<file path="config.mk">
export PLATFORM = asap7
export DESIGN_NAME = dsp_read_channel_decerr
export DESIGN_NICKNAME = d
export VERILOG_FILES = /design/src/rtl/dsp_read_channel_decerr.sv
export SDC_FILE = /design/constraint.sdc
export NUM_CORES = 1
export LEC_CHECK = 0
export ABC_AREA = 1
export BUFFER_PORTS_ARGS = -buffer_cell BUFx2_ASAP7_75t_R
export CAP_MARGIN = 0
export CORE_MARGIN = 0.75
export CORE_UTILIZATION = 44
export CORNER = WC
export DETAILED_ROUTE_END_ITERATION = 6
export PLACE_DENSITY_LB_ADDON = 0.15
export SYNTH_ARGS = -nofsm -noshare
export SYNTH_HDL_FRONTEND = slang
export SYNTH_SLANG_ARGS = --single-unit
</file>
<file path="constraint.sdc">
# times in ps, capacitances in fF
create_clock -name ACLK_i -period 1350 [get_ports ACLK_i]
set_clock_uncertainty 15 [all_clocks]
set_input_delay 202.5 -clock ACLK_i [delete_from_list [all_inputs] [get_ports ACLK_i]]
set_output_delay 202.5 -clock ACLK_i [all_outputs]
set_load 1 [all_outputs]
</file>
<file path="src/rtl/dsp_read_channel_decerr.sv">
// Read-channel dispatcher for one AXI4 master port.
// Decodes ARADDR to a slave port (or to an internal DECERR responder),
// forwards AR combinationally, and keeps an in-order queue of outstanding
// reads so that R beats are returned to the master in AR issue order.
// Each slave also has an outstanding-transaction limit.
module dsp_read_channel_decerr #(
    parameter int SLV_AMT           = 2,
    parameter int OUTSTANDING_AMT   = 8,
    parameter int OUTST_PER_SLV     = 4,
    parameter int DATA_WIDTH        = 32,
    parameter int ADDR_WIDTH        = 32,
    parameter int TRANS_MST_ID_W    = 5,
    parameter int TRANS_BURST_W     = 2,
    parameter int TRANS_DATA_LEN_W  = 8,
    parameter int TRANS_DATA_SIZE_W = 3,
    parameter int SLV_ID_MSB_IDX    = 30,
    parameter int SLV_ID_LSB_IDX    = 30
) (
    input  logic                                    ACLK_i,
    input  logic                                    ARESET_i,
    // Master AR
    input  logic [TRANS_MST_ID_W-1:0]               m_ARID_i,
    input  logic [ADDR_WIDTH-1:0]                   m_ARADDR_i,
    input  logic [TRANS_BURST_W-1:0]                m_ARBURST_i,
    input  logic [TRANS_DATA_LEN_W-1:0]             m_ARLEN_i,
    input  logic [TRANS_DATA_SIZE_W-1:0]            m_ARSIZE_i,
    input  logic                                    m_ARVALID_i,
    output logic                                    m_ARREADY_o,
    // Master R
    output logic [TRANS_MST_ID_W-1:0]               m_RID_o,
    output logic [DATA_WIDTH-1:0]                   m_RDATA_o,
    output logic [1:0]                              m_RRESP_o,
    output logic                                    m_RLAST_o,
    output logic                                    m_RVALID_o,
    input  logic                                    m_RREADY_i,
    // Slave-arbitration AR
    output logic [TRANS_MST_ID_W*SLV_AMT-1:0]       sa_ARID_o,
    output logic [ADDR_WIDTH*SLV_AMT-1:0]           sa_ARADDR_o,
    output logic [TRANS_BURST_W*SLV_AMT-1:0]        sa_ARBURST_o,
    output logic [TRANS_DATA_LEN_W*SLV_AMT-1:0]     sa_ARLEN_o,
    output logic [TRANS_DATA_SIZE_W*SLV_AMT-1:0]    sa_ARSIZE_o,
    output logic [SLV_AMT-1:0]                      sa_ARVALID_o,
    input  logic [SLV_AMT-1:0]                      sa_ARREADY_i,
    output logic [SLV_AMT-1:0]                      sa_AR_outst_full_o,
    // Slave-arbitration R
    input  logic [TRANS_MST_ID_W*SLV_AMT-1:0]       sa_RID_i,
    input  logic [DATA_WIDTH*SLV_AMT-1:0]           sa_RDATA_i,
    input  logic [2*SLV_AMT-1:0]                    sa_RRESP_i,
    input  logic [SLV_AMT-1:0]                      sa_RLAST_i,
    input  logic [SLV_AMT-1:0]                      sa_RVALID_i,
    output logic [SLV_AMT-1:0]                      sa_RREADY_o
);

    localparam int SEL_W   = SLV_ID_MSB_IDX - SLV_ID_LSB_IDX + 1;
    localparam int TAG_W   = $clog2(SLV_AMT + 1);
    localparam int PTR_W   = $clog2(OUTSTANDING_AMT);
    localparam int QCNT_W  = PTR_W + 1;
    localparam int CNT_W   = $clog2(OUTST_PER_SLV + 1);
    localparam int ID_W    = TRANS_MST_ID_W;
    localparam int LEN_W   = TRANS_DATA_LEN_W;

    localparam logic [TAG_W-1:0]  DECERR_TAG = TAG_W'(SLV_AMT);
    localparam logic [1:0]        RESP_DECERR = 2'b11;

    // Address decode
    logic [SEL_W-1:0]   w_sel;
    logic               w_decerr;
    logic [TAG_W-1:0]   w_push_tag;
    logic [CNT_W-1:0]   w_sel_cnt;
    logic               w_sel_arready;
    logic               w_ar_ok;
    logic               w_ar_hs;

    // Order queue
    logic [TAG_W-1:0]   r_q_tag [OUTSTANDING_AMT];
    logic [ID_W-1:0]    r_q_id  [OUTSTANDING_AMT];
    logic [LEN_W-1:0]   r_q_len [OUTSTANDING_AMT];
    logic [PTR_W-1:0]   r_wr_ptr;
    logic [PTR_W-1:0]   r_rd_ptr;
    logic [QCNT_W-1:0]  r_q_count;
    logic               w_q_full;
    logic               w_q_empty;
    logic [TAG_W-1:0]   w_head_tag;
    logic [ID_W-1:0]    w_head_id;
    logic [LEN_W-1:0]   w_head_len;
    logic               w_head_decerr;

    // R path and per-slave accounting
    logic [LEN_W-1:0]   r_beat_cnt;
    logic               w_r_hs;
    logic               w_r_last_hs;
    logic [CNT_W-1:0]   r_cnt [SLV_AMT];
    logic [SLV_AMT-1:0] w_cnt_inc;
    logic [SLV_AMT-1:0] w_cnt_dec;

    // The AR payload goes to every slave port; only ARVALID is steered.
    assign sa_ARID_o    = {SLV_AMT{m_ARID_i}};
    assign sa_ARADDR_o  = {SLV_AMT{m_ARADDR_i}};
    assign sa_ARBURST_o = {SLV_AMT{m_ARBURST_i}};
    assign sa_ARLEN_o   = {SLV_AMT{m_ARLEN_i}};
    assign sa_ARSIZE_o  = {SLV_AMT{m_ARSIZE_i}};

    assign w_q_full      = (r_q_count == QCNT_W'(OUTSTANDING_AMT));
    assign w_q_empty     = (r_q_count == '0);
    assign w_head_tag    = r_q_tag[r_rd_ptr];
    assign w_head_id     = r_q_id[r_rd_ptr];
    assign w_head_len    = r_q_len[r_rd_ptr];
    assign w_head_decerr = (w_head_tag == DECERR_TAG);

    // Decode the slave-select field and gate AR on queue space and slave limit.
    always_comb begin
        w_sel         = m_ARADDR_i[SLV_ID_MSB_IDX:SLV_ID_LSB_IDX];
        w_decerr      = 1'b1;
        w_push_tag    = DECERR_TAG;
        w_sel_cnt     = '0;
        w_sel_arready = 1'b0;
        for (int k = 0; k < SLV_AMT; k++) begin
            if (w_sel == SEL_W'(k)) begin
                w_decerr      = 1'b0;
                w_push_tag    = TAG_W'(k);
                w_sel_cnt     = r_cnt[k];
                w_sel_arready = sa_ARREADY_i[k];
            end
        end
        // Reset masks the handshake so nothing is pushed while it is held.
        w_ar_ok = m_ARVALID_i & ~w_q_full & ~ARESET_i &
                  (w_decerr | (w_sel_cnt < CNT_W'(OUTST_PER_SLV)));
        for (int k = 0; k < SLV_AMT; k++) begin
            sa_ARVALID_o[k] = w_ar_ok & ~w_decerr & (w_sel == SEL_W'(k));
        end
        m_ARREADY_o = w_ar_ok & (w_decerr | w_sel_arready);
        w_ar_hs     = m_ARVALID_i & m_ARREADY_o;
    end

    // Steer R from the slave (or DECERR responder) at the head of the queue.
    always_comb begin
        m_RID_o     = '0;
        m_RDATA_o   = '0;
        m_RRESP_o   = '0;
        m_RLAST_o   = 1'b0;
        m_RVALID_o  = 1'b0;
        sa_RREADY_o = '0;
        if (!w_q_empty && !ARESET_i) begin
            if (w_head_decerr) begin
                m_RVALID_o = 1'b1;
                m_RID_o    = w_head_id;
                m_RRESP_o  = RESP_DECERR;
                m_RLAST_o  = (r_beat_cnt == w_head_len);
            end else begin
                for (int k = 0; k < SLV_AMT; k++) begin
                    if (w_head_tag == TAG_W'(k)) begin
                        m_RID_o        = sa_RID_i[k*ID_W +: ID_W];
                        m_RDATA_o      = sa_RDATA_i[k*DATA_WIDTH +: DATA_WIDTH];
                        m_RRESP_o      = sa_RRESP_i[k*2 +: 2];
                        m_RLAST_o      = sa_RLAST_i[k];
                        m_RVALID_o     = sa_RVALID_i[k];
                        sa_RREADY_o[k] = m_RREADY_i;
                    end
                end
            end
        end
        w_r_hs      = m_RVALID_o & m_RREADY_i;
        w_r_last_hs = w_r_hs & m_RLAST_o;
    end

    // Queue pointers and occupancy; a same-cycle push and pop leave occupancy unchanged.
    always_ff @(posedge ACLK_i) begin
        if (ARESET_i) begin
            r_wr_ptr  <= '0;
            r_rd_ptr  <= '0;
            r_q_count <= '0;
        end else begin
            if (w_ar_hs) begin
                r_wr_ptr <= r_wr_ptr + PTR_W'(1);
            end
            if (w_r_last_hs) begin
                r_rd_ptr <= r_rd_ptr + PTR_W'(1);
            end
            case ({w_ar_hs, w_r_last_hs})
                2'b10:   r_q_count <= r_q_count + QCNT_W'(1);
                2'b01:   r_q_count <= r_q_count - QCNT_W'(1);
                default: r_q_count <= r_q_count;
            endcase
        end
    end

    // Queue storage; contents are only meaningful under the occupancy count.
    always_ff @(posedge ACLK_i) begin
        if (w_ar_hs) begin
            r_q_tag[r_wr_ptr] <= w_push_tag;
            r_q_id[r_wr_ptr]  <= m_ARID_i;
            r_q_len[r_wr_ptr] <= m_ARLEN_i;
        end
    end

    // DECERR beat counter: advances per accepted beat, clears after the last one.
    always_ff @(posedge ACLK_i) begin
        if (ARESET_i) begin
            r_beat_cnt <= '0;
        end else if (w_r_hs && w_head_decerr) begin
            if (m_RLAST_o) begin
                r_beat_cnt <= '0;
            end else begin
                r_beat_cnt <= r_beat_cnt + LEN_W'(1);
            end
        end
    end

    // Per-slave increment on AR issue and decrement on the final R beat.
    always_comb begin
        w_cnt_inc = '0;
        w_cnt_dec = '0;
        for (int k = 0; k < SLV_AMT; k++) begin
            w_cnt_inc[k] = w_ar_hs & ~w_decerr & (w_sel == SEL_W'(k));
            w_cnt_dec[k] = w_r_last_hs & ~w_head_decerr & (w_head_tag == TAG_W'(k));
            sa_AR_outst_full_o[k] = ~ARESET_i & (r_cnt[k] == CNT_W'(OUTST_PER_SLV));
        end
    end

    // Per-slave outstanding counters; simultaneous inc and dec hold the value.
    always_ff @(posedge ACLK_i) begin
        if (ARESET_i) begin
            for (int k = 0; k < SLV_AMT; k++) begin
                r_cnt[k] <= '0;
            end
        end else begin
            for (int k = 0; k < SLV_AMT; k++) begin
                case ({w_cnt_inc[k], w_cnt_dec[k]})
                    2'b10:   r_cnt[k] <= r_cnt[k] + CNT_W'(1);
                    2'b01:   r_cnt[k] <= r_cnt[k] - CNT_W'(1);
                    default: r_cnt[k] <= r_cnt[k];
                endcase
            end
        end
    end

endmodule
</file>
[Word-level counts from Yosys, hierarchy flattened]
Memories as Yosys holds them, arrays and structs flattened. A register that Yosys moved wholly into a read port is not among the register bits.
Cells that the tools add are included.
Storage, ports and cells
  flip-flop bits (word level): 18
  bits in writable memories: 118
  output and inout bits: 148
  logic and storage cells: 128
  memories kept: 4
Memory list
  r_q_len: depth 8, bits a word 8, rd ports 1, clocked after memory_dff 1, write ports 1, line 77  | logic [LEN_W-1:0] r_q_len [OUTSTANDING_AMT];
  r_q_id: depth 8, bits a word 5, rd ports 1, clocked after memory_dff 1, write ports 1, line 76  | logic [ID_W-1:0] r_q_id [OUTSTANDING_AMT];
  r_q_tag: depth 8, bits a word 1, rd ports 1, clocked after memory_dff 1, write ports 1, line 75  | logic [TAG_W-1:0] r_q_tag [OUTSTANDING_AMT];
  r_cnt: depth 2, bits a word 3, rd ports 2, clocked after memory_dff 0, write ports 2, line 92  | logic [CNT_W-1:0] r_cnt [SLV_AMT];
Cells by class
  add/sub/neg operators: 9
  $lt $le $gt $ge: 1
  eq/ne operators: 12
  muxes and demuxes: 63
  bitwise gates (word level): 26
  reductions and logical operators: 9
Operator list (count)
  $mux 32: 4
  $mux 3: 13
  $mux 1: 34
  $mux 5: 4
  $and 1x1->1: 16
  $add 3x1->3 const B: 4
  $mux 2: 6
  $add 8x1->8 const B: 1
  $eq 2x1->1 const B: 4
  $eq 2x2->1 const B: 4
  $eq 8x8->1: 1
  $mux 8: 1
  $pmux 4 s2: 1
  $eq 3x3->1 const B: 2
  $or 1x1->1: 6
  $sub 3x1->3 const B: 2
  $add 4x1->4 const B: 1
  $eq 4x4->1 const B: 1
  $logic_not 4->1: 1
  $not 1->1: 4
  $reduce_or 2->1: 2
  $sub 4x1->4 const B: 1
  $lt 3x3->1 const B: 1
  $logic_and 1x1->1: 2
  other kinds (3): 4

[Depth between registers and ports, before layout]
Gate-level depths: netlist of run 1.
  depth after elaboration: 16
  gate-level depth with buffers: 18
  depth with buffers taken out: 17

[Least setup slack after synthesis of run 1]
Ideal clock, no wire load.
  path kind: in2out
  from: input port m_ARADDR_i[30]
  to: output port m_ARREADY_o
  arrival: 500.7 ps
  required time: 1132.5 ps
  setup slack: 631.8 ps
  stages: 8
  buffers on the path: 1
  path through: BUFx3 > INVx4 > NOR2x1 > OR4x1 > AOI21x1 > AND3x2 > NOR2x2 > INVx1
Between the ends
  longest elaborated chain between the ends: 4
RTL lines
  start, declared: line 23  | input logic [ADDR_WIDTH-1:0] m_ARADDR_i,
  $mux 3: line 118  | if (w_sel == SEL_W'(k)) begin
  $lt 3x3->1: line 127  | (w_decerr | (w_sel_cnt < CNT_W'(OUTST_PER_SLV)));
  $and 1x1->1: line 126  | w_ar_ok = m_ARVALID_i & ~w_q_full & ~ARESET_i &
  $and 1x1->1 *: line 131  | m_ARREADY_o = w_ar_ok & (w_decerr | w_sel_arready);
  end, declared: line 28  | output logic m_ARREADY_o,
Every way passes the cells marked *; elsewhere a longest branch is shown, timed or not.

==> results of run 1 <==
==> how the worst max path moves through the flow <==
stage | cells past startpoint | to | from
6_report | 9 | m_RVALID_o | register
5_1_grt | 9 | m_RVALID_o | register
4_1_cts | 9 | m_RVALID_o | register
3_5_place_dp | 9 | m_ARREADY_o | m_ARADDR_i[30]
3_3_place_gp | 9 | m_ARREADY_o | m_ARADDR_i[30]
2_1_floorplan | 8 | m_ARREADY_o | m_ARADDR_i[30]
==> logic make-up after synthesis <==
family	count (synthesis)	synth area share [%]
buf+inv	147	24.5
compound gates	123	30.7
simple gates	104	24.7
flops	27	18.5
xor+xnor	3	1.13
fa+ha+maj	1	0.479
==> power by group <==
part | total (mW) | switching, mW | internal, mW
clock | 0.0136 | 0.00591 | 0.00763
combinational | 0.0296 | 0.0154 | 0.0135
sequential | 0.0225 | 0.00141 | 0.0211
==> worst max-delay path, delay by kind of cell (launching register included) <==
kind,cells,cell delay [ps]
buffers and inverters,3,91
flip-flops,1,162
AND/OR/NAND/NOR,6,264
==> layer usage <==
layer  routed length [um]  share of wire (%)
M2                    315                 34
M3                    373                 40
M4                    136                 15
M6                     41                4.4
M5                     68                7.3
M7                      0                  0
==> per-stage QoR <==
| stage | instance area [sq um] | instances | setup slack [ps] |
|---|---|---|---|
| after global placement | 46.0 | 499 | 567 |
| after floorplan | 42.6 | 405 | 632 |
| after detailed placement | 46.0 | 499 | 562 |
| final | 46.6 | 503 | 513 |
| after CTS | 46.6 | 503 | 519 |
| after global routing | 46.6 | 503 | 484 |
==> cell type report <==
class | count | area, sq um | area share (%)
flip-flops and latches | 27 | 7.87 | 16.9
clock buffers | 4 | 0.656 | 1.41
repair buffers | 139 | 10.1 | 21.7
inverters | 30 | 1.59 | 3.41
well taps | 72 | 2.10 | 4.50
multi-input cells | 231 | 24.3 | 52.1
==> cell usage in the layout (no fill, tap or decap), drive strengths merged <==
master	instances
AND2	10
AND3	21
AO21	1
AOI21	15
BUF	143
DFFHQN	27
FA	1
INV	30
NAND2	28
NAND3	5
NOR2	32
NOR3	3
OA21	85
OAI21	22
OR2	1
OR3	3
OR4	1
XNOR2	1
XOR2	2
==> results.tsv, run 1 <==
stage	metric	value	unit
timing	final-setup-viol-count	0	
timing	hold_slack	63.8	ps
power	cellPowerDensity	1410	nW/um^2
setup_path	reg2reg_depth	17	
detailed_routing	num_vias	3229	
timing	worst_pin_slew	248	ps
yosys	synth_top_area_share	20.4	%
floorplan	fp-row-count	36	
setup_path	r2r_slack	555	ps
cts	clk-insertion-delay-late	80	ps
setup_path	crit_path_end_kind	primary output	
setup_path	max_stage_delay	162	ps
floorplan	io_pins	286	
timing	fin_tns_setup	0	ps
detailed_routing	drt_iter0_markers	62	
power	p_total	0.0657	mW
min_path	hp-class	reg2reg	
yosys	synth_largest_area_cell	OA21x2	
timing	slew_headroom	22.5	%
placement	gp_congestion	0.559	
setup_path	worstSetupPathType	reg2out	
detailed_routing	dr.pass1.iters	3	
flow_run	drv_cap	0	
floorplan	start_util	44.6	%
timing	slew_viol_final	0	
cts	h-tree-depth	1	
yosys	yosysWarnings	1	
yosys	synth_common_cells	BUFx2 (113), OA21x2 (85), DFFHQNx1 (27), NOR2x1 (24)	
yosys	syn-num-nets	544	
global_route	grt_util_all_layers	8.52	%
status	status	finished clean	
timing	max_freq	1190	MHz
setup_path	crit_path_cell_trace	INVx8 -> NAND2x2 -> NAND2x2 -> INVx2 -> NOR2x2 -> NOR2x2 -> NOR2x1 -> NOR2x2 -> BUFx2	
power	power.leakage	677	nW
detailed_routing	post-route-drc-count	0	
setup_path	r2r-end	r_q_count[2]$_SDFFE_PP0P_	
global_route	m2_usage	18.1	%
cts	cts.clk_slew.worst_paths	77	ps
finish	layout.nets	571	
yosys	yosys-top-cells-area	OA21x2 (20%), BUFx2 (19%), DFFHQNx1 (18%), OAI21x1 (6.0%), NOR2x1 (4.9%)	
setup_path	crit_slowest_cell	DFFHQNx1	
cts	postCtsSetupRepairBufs	0	
timing	fin_crit	837	ps
setup_path	arrival	620	ps
detailed_routing	antenna_left	0	
yosys	synth_cells	405	
global_route	grtUsagem3	14.9	%
setup_path	worst_path_most_repeated_cell	NOR2x2	
cts	cts.sinks	27	
finish	nFillCells	520	
placement	place_hpwl	778	um
yosys	synth_most_common_cell	BUFx2	
finish	drive_gt1_share	61.3	%
timing	period_share	62.0	%
cts	cts-resized-gates	0	
global_route	gr-usage-m4	3.18	%
yosys	synth_cell_types	31	
cts	cts_max_path_buffers	2	
min_path	min_to	r_q_tag[5]$_DFFE_PP_	
yosys	ys_ff_latch	27	
global_route	grt-busiest-layer	M2	
cts	cts_hold_buffers	0	
yosys	ys.flop_type	DFFHQNx1	
cts	cts_buffers	3	
detailed_routing	wirelength	935	um
finish	area_growth	9.52	%
min_path	worstHoldPathCells	1	
floorplan	die_x	11.3	um
floorplan	core-area	95.5	sq um
global_route	grt_max_degree	46	
floorplan	dieArea	129	sq um
global_route	gr-total-overflow	0	
setup_path	path_max_fanout	43	
timing	rsz0062_at_grt	no	
yosys	async_flop_share	0	%
floorplan	die_h	11.3	um
global_route	grt_pass1_wl	1430	um
yosys	avgSynthCellArea	0.105	sq um
global_route	grt_pass1_vias	3108	
detailed_routing	avgRoutedWirePerCell	1.86	um
timing	hold_viol	0	
power	ir_drop	0.000564	V
setup_path	start_kind	register	
finish	diodes	0	
yosys	syn_area	42.6	sq um
yosys	yosysSeqAreaShare	18.5	%
finish	fin_util	48.8	%
cts	cts_tree	done	
placement	numPortBuffers	138	
min_path	min_from	r_q_tag[5]$_DFFE_PP_	
detailed_routing	routed_via_density	6.42	
cts	root_buffer	BUFx2	
setup_path	required	1133	ps
No activity file was read; power rests on OpenSTA's default activity.
==> run 2, diff against run 1 <==
- ABC_AREA: 1 -> 0
- CORE_UTILIZATION: 44 -> 37
- clock period: 1350 -> 720 ps (I/O delays scaled with it)
==> results.tsv, run 2 <==
stage	metric	value	unit	change
floorplan	fp-row-count	39		+8.3%
finish	multi_input_area	24.8	sq um	+2.0%
yosys	synth_cell_types	32		+3.2%
setup_path	worst_path_most_repeated_cell	BUFx2		
yosys	synth_comb_area_leader	simple AND/OR/NAND/NOR gates		
status	status	finished clean		
setup_path	crit_path_cell_trace	OA21x2 -> AOI22x1 -> BUFx2 -> AND3x1 -> AO21x1 -> AND2x2 -> BUFx2		
detailed_routing	antenna_left	0		unchanged
setup_path	reg2reg_depth	9		-8
timing	worst_pin_slew	217	ps	-30.6 ps
setup_path	max_stage_delay	125	ps	-36 ps
floorplan	dieArea	151	sq um	+17%
timing	slew_viol_final	0		unchanged
timing	fin_tns_setup	0	ps	unchanged
floorplan	die_x	12.3	um	+8.3%
yosys	ys_ff_latch	27		unchanged
timing	final-setup-viol-count	0		unchanged
setup_path	worstSetupPathType	reg2out		
setup_path	r2r_slack	140	ps	-415 ps
timing	period_share	96.1	%	
floorplan	start_util	38.0	%	-6.6 points
floorplan	io_pins	286		unchanged
yosys	ys.flop_type	DFFHQNx1		
cts	cts_hold_buffers	0		unchanged
cts	root_buffer	BUFx4		
power	p_total	0.139	mW	+110%
yosys	yosysWarnings	1		unchanged
cts	cts_tree	done		
finish	layout_common_cells	BUFx2 (142), AND2x2 (55), AND3x1 (54)		
yosys	yosys-top-cells-area	BUFx2 (21%), DFFHQNx1 (18%), AND2x2 (11%), AND3x1 (11%), AO21x1 (9.4%)		
detailed_routing	wirelength	1070	um	+15%
global_route	grt_util_all_layers	8.08	%	-0.44 points
yosys	syn-num-nets	571		+5.0%
finish	layout.nets	594		+4.0%
finish	drive_gt1_share	51.3	%	-9.9 points
finish	diodes	0		unchanged
yosys	synth_cells	432		+6.7%
setup_path	arrival	569	ps	-51 ps
timing	fin_crit	692	ps	
finish	layout_commonest_cell	BUFx2		
detailed_routing	avgRoutedWirePerCell	2.02	um	+8.5%
yosys	async_flop_share	0	%	unchanged
timing	hold_viol	0		unchanged
global_route	grt-busiest-layer	M2		
placement	pre_cts_slack	106	ps	-456 ps
power	power.leakage	664	nW	-2.0%
setup_path	path_buf_inv	2		-1
cts	cts_buffers	3		unchanged
yosys	yosysSeqAreaShare	18.3	%	-0.19 points
cts	cts_max_path_buffers	2		unchanged
floorplan	core-area	113	sq um	+18%
cts	cts.sinks	27		unchanged
yosys	synth_common_cells	BUFx2 (122), AND2x2 (55), AND3x1 (54), AO21x1 (46), DFFHQNx1 (27)		
yosys	synth-adder-area-share	0.474	%	-0.0049 points
yosys	synth_top_area_share	20.7	%	+0.30 points
timing	slew_headroom	32.1	%	+9.6 points
yosys	synth_compound_area_share	20.1	%	-11 points
detailed_routing	post-route-drc-count	0		unchanged
cts	clk-insertion-delay-late	79	ps	about the same
cts	cts.clk_slew.worst_paths	43	ps	-34 ps
yosys	synth_simple_gate_area_share	34.8	%	+10 points
timing	rsz0062_at_grt	no		
finish	nFillCells	609		+17%
setup_path	path_max_fanout	40		-7.0%
global_route	grt_pass1_wl	1600	um	+12%
min_path	min_from	ARESET_i		
placement	place_hpwl	854	um	+9.8%
floorplan	die_h	12.3	um	+8.3%
yosys	syn_area	43.0	sq um	+1.0%
setup_path	required	597	ps	-536 ps
timing	setup_ws	28.3	ps	-484 ps
setup_path	crit_slowest_cell	DFFHQNx1		
cts	h-tree-depth	1		unchanged
placement	gp_congestion	0.543		-2.9%
power	cellPowerDensity	2960	nW/um^2	+110%
setup_path	path_depth	7		-2
setup_path	crit_end	m_RDATA_o[29]		
setup_path	crit_path_end_kind	primary output		
timing	max_freq	1450	MHz	
global_route	grtUsagem3	14.2	%	-0.72 points
flow_run	drv_cap	0		unchanged
yosys	avgSynthCellArea	0.0996	sq um	-5.3%
finish	regArea	7.87	sq um	unchanged
placement	numPortBuffers	138		unchanged
yosys	synth_largest_area_cell	BUFx2		
yosys	synth_most_common_cell	BUFx2		
power	ir_drop	0.00114	V	+100%
finish	area_growth	9.18	%	
detailed_routing	dr.pass1.iters	3		unchanged
setup_path	start_kind	register		
global_route	gr-total-overflow	0		unchanged
global_route	grt_max_degree	44		-4.3%
global_route	grt_pass1_vias	3347		+7.7%
detailed_routing	drt_iter0_markers	41		-34%
setup_path	crit_family	buffers and inverters		
global_route	m2_usage	17.4	%	-0.68 points
min_path	hp-class	in2reg		
detailed_routing	num_vias	3541		+9.7%
setup_path	r2r-end	r_q_count[2]$_SDFFE_PP0P_		
global_route	gr-usage-m4	2.42	%	-0.76 points
yosys	synth_xor_area_share	2.24	%	+1.1 points
detailed_routing	routed_via_density	6.66		+3.7%
==> run 2: cell count changes after synthesis, moves of 10 or more <==
cell / change
AND2x2: +46
AND3x1: +34
AO21x1: +45
NOR2x1: -10
OA21x2: -70
OAI21x1: -15
==> run 2: how the worst min path moves through the flow <==
stage | end | depth (start not counted)
after detailed placement | r_cnt[0][1]$_SDFFCE_PN0P_ | 1
after floorplan | r_cnt[0][1]$_SDFFCE_PN0P_ | 1
final | r_wr_ptr[2]$_SDFFE_PP0P_ | 2
after global placement | r_cnt[0][1]$_SDFFCE_PN0P_ | 1
after CTS | r_wr_ptr[2]$_SDFFE_PP0P_ | 2
after global routing | r_wr_ptr[2]$_SDFFE_PP0P_ | 2
==> run 2: cell families (layout without fill, tap and decap cells) <==
group | after synthesis | in the layout
buf+inv | 149 | 171
compound gates | 85 | 85
simple gates | 164 | 164
fa+ha+maj | 1 | 1
flops | 27 | 27
xor+xnor | 6 | 6
==> run 2: layer usage <==
metal / part of all wire, % / wire length, um
M2: 36 / 382
M4: 11 / 119
M6: 5.2 / 56
M5: 9.3 / 100
M7: 0 / 0
M3: 39 / 414
==> run 2: timing repair <==
item                                    4_1_cts  5_1_grt
endpoints found under the setup margin        0       39
gates resized for setup                       0        1
setup buffers                                 0        0
==> run 2: metrics by stage <==
stage	cells	cell area [sq um]	utilization, %	hold slack [ps]
after floorplan	432	43.0	-	78.7
after CTS	532	47.0	41.5	53.3
after global routing	532	47.0	41.5	56.9
final	532	47.0	41.5	52.7
after global placement	528	46.5	41.1	83.0
after detailed placement	528	46.5	41.1	83.9
==> run 2: power breakdown <==
part | switching [mW] | internal (mW) | total, mW
logic | 0.0335 | 0.0412 | 0.0753
clock network | 0.0106 | 0.0105 | 0.0211
registers | 0.00272 | 0.0398 | 0.0426
total | 0.0468 | 0.0915 | 0.139
==> run 2: layout make-up <==
class | instances | area share (%)
timing repair buffer | 144 | 22.4
multi-input combinational | 256 | 52.7
clock buffer | 4 | 1.09
tap | 78 | 4.84
inverter | 23 | 2.17
sequential | 27 | 16.8
==> run 3, diff against run 2 <==
- CORE_UTILIZATION: 37 -> 41
- clock period: 720 -> 765 ps (I/O delays scaled with it)
==> results.tsv, run 3 (synthesis gave the netlist of run 2 again) <==
stage	metric	value	unit	change
status	status	finished clean		
setup_path	path_max_fanout	40		unchanged
cts	cts_hold_buffers	0		unchanged
cts	root_buffer	BUFx2		
global_route	grt_pass1_vias	3263		-2.5%
min_path	hp-class	in2reg		
floorplan	dieArea	138	sq um	-8.6%
cts	clk-insertion-delay-late	77	ps	-2 ps
timing	fin_crit	710	ps	
finish	nFillCells	577		-5.3%
floorplan	die_x	11.7	um	-4.4%
cts	postCtsSetupRepairBufs	0		unchanged
detailed_routing	num_vias	3462		-2.2%
detailed_routing	post-route-drc-count	0		unchanged
global_route	grt_util_all_layers	8.14	%	+0.064 points
finish	drive_gt1_share	51.2	%	-0.11 points
floorplan	core-area	102	sq um	-9.9%
cts	cts-resized-gates	0		unchanged
timing	max_freq	1410	MHz	
floorplan	die_h	11.7	um	-4.4%
placement	place_hpwl	785	um	-8.1%
floorplan	start_util	42.2	%	+4.2 points
setup_path	arrival	580	ps	+11 ps
power	cellPowerDensity	2740	nW/um^2	-7.3%
placement	placed_area	46.3	sq um	-0.35%
finish	layout.nets	593		-0.17%
timing	rsz0062_at_grt	no		
timing	period_share	92.8	%	
detailed_routing	dr.pass1.iters	2		-1
detailed_routing	routed_via_density	6.57		-1.3%
floorplan	io_pins	286		unchanged
placement	numPortBuffers	138		unchanged
global_route	gr-total-overflow	0		unchanged
floorplan	fp-row-count	37		-5.1%
finish	layout_common_cells	BUFx2 (145), AND2x2 (55), AND3x1 (54)		
power	ir_drop	0.000841	V	-26%
min_path	min_from	ARESET_i		
detailed_routing	wirelength	979	um	-8.8%
power	power.leakage	661	nW	-0.40%
cts	cts_tree	done		
timing	hold_viol	0		unchanged
finish	diodes	0		unchanged
setup_path	crit_path_end_kind	primary output		
global_route	grt_max_degree	44		unchanged
finish	layout_commonest_cell	BUFx2		
cts	cts_buffers	3		unchanged
finish	area_growth	8.57	%	
detailed_routing	drt_iter0_markers	57		+39%
timing	worst_pin_slew	211	ps	-6.88 ps
cts	h-tree-depth	1		unchanged
detailed_routing	avgRoutedWirePerCell	1.86	um	-7.9%
setup_path	start_kind	register		
timing	final-setup-viol-count	0		unchanged
cts	cts_max_path_buffers	2		unchanged
timing	fin_tns_setup	0	ps	unchanged
cts	cts.sinks	27		unchanged
setup_path	required	635	ps	+38 ps
timing	slew_viol_final	0		unchanged
setup_path	worstSetupPathType	reg2out		
detailed_routing	antenna_left	0		unchanged
timing	slew_headroom	34.2	%	+2.2 points
finish	postLayoutCellArea	46.7	sq um	-0.56%
placement	gp_congestion	0.519		-4.4%
cts	cts.clk_slew.worst_paths	74	ps	+31 ps
global_route	grt_pass1_wl	1510	um	-5.4%
flow_run	drv_cap	0		unchanged
==> run 3: routing by layer <==
metal  vias up  GRT usage [%]  routed length (um)
M7           -              0                   0
M6           0           3.78                  42
M5          78           2.55                  80
M4         125           3.16                 152
M3         216           14.6                 388
M2        1664           17.6                 316
M1        1379              -                   -
==> run 3: critical path: stages (launching register included) <==
cell      delay (ps)
DFFHQNx1         132
NAND2x1           22
OA211x2           62
NOR2x1            25
BUFx2            106
AND3x1            60
AO21x1            26
AND2x2            29
BUFx2             28
==> run 3: final cells by class <==
class / count / area [sq um] / area share, %
Multi-Input combinational cell: 256 / 24.8 / 53.0
Clock buffer: 4 / 0.423 / 0.905
Tap cell: 74 / 2.16 / 4.62
Timing Repair Buffer: 143 / 10.5 / 22.4
Inverter: 23 / 1.02 / 2.18
Sequential cell: 27 / 7.87 / 16.9
==> run 3: power by group <==
part	leakage (nW)	internal, mW	switching (mW)
logic	580	0.0390	0.0309
registers	74.3	0.0376	0.00264
clock network	7.07	0.00750	0.00978
==> run 3: worst paths after layout <==
check | slack [ps] | depth (start not counted) | to
max | 55 | 8 | m_RDATA_o[12]
min reg2reg | 82 | 2 | r_q_tag[2]$_DFFE_PP_
max reg2reg | 181 | 9 | r_q_count[2]$_SDFFE_PP0P_
min | 53 | 2 | r_wr_ptr[2]$_SDFFE_PP0P_
==> run 3: per-stage QoR <==
stage / setup WS, ps / hold WS, ps / util, % / std cells / total power, mW
final: 55.4 / 53.4 / 45.8 / 527 / 0.128
after global routing: 25.7 / 51.2 / 45.8 / 527 / 0.134
after CTS: 54.1 / 52.1 / 45.8 / 527 / 0.129
after detailed placement: 152 / 82.6 / 45.4 / 523 / 0.113
after global placement: 157 / 83.2 / 45.4 / 523 / 0.112
after floorplan: 182 / 78.7 / - / 432 / 0.106
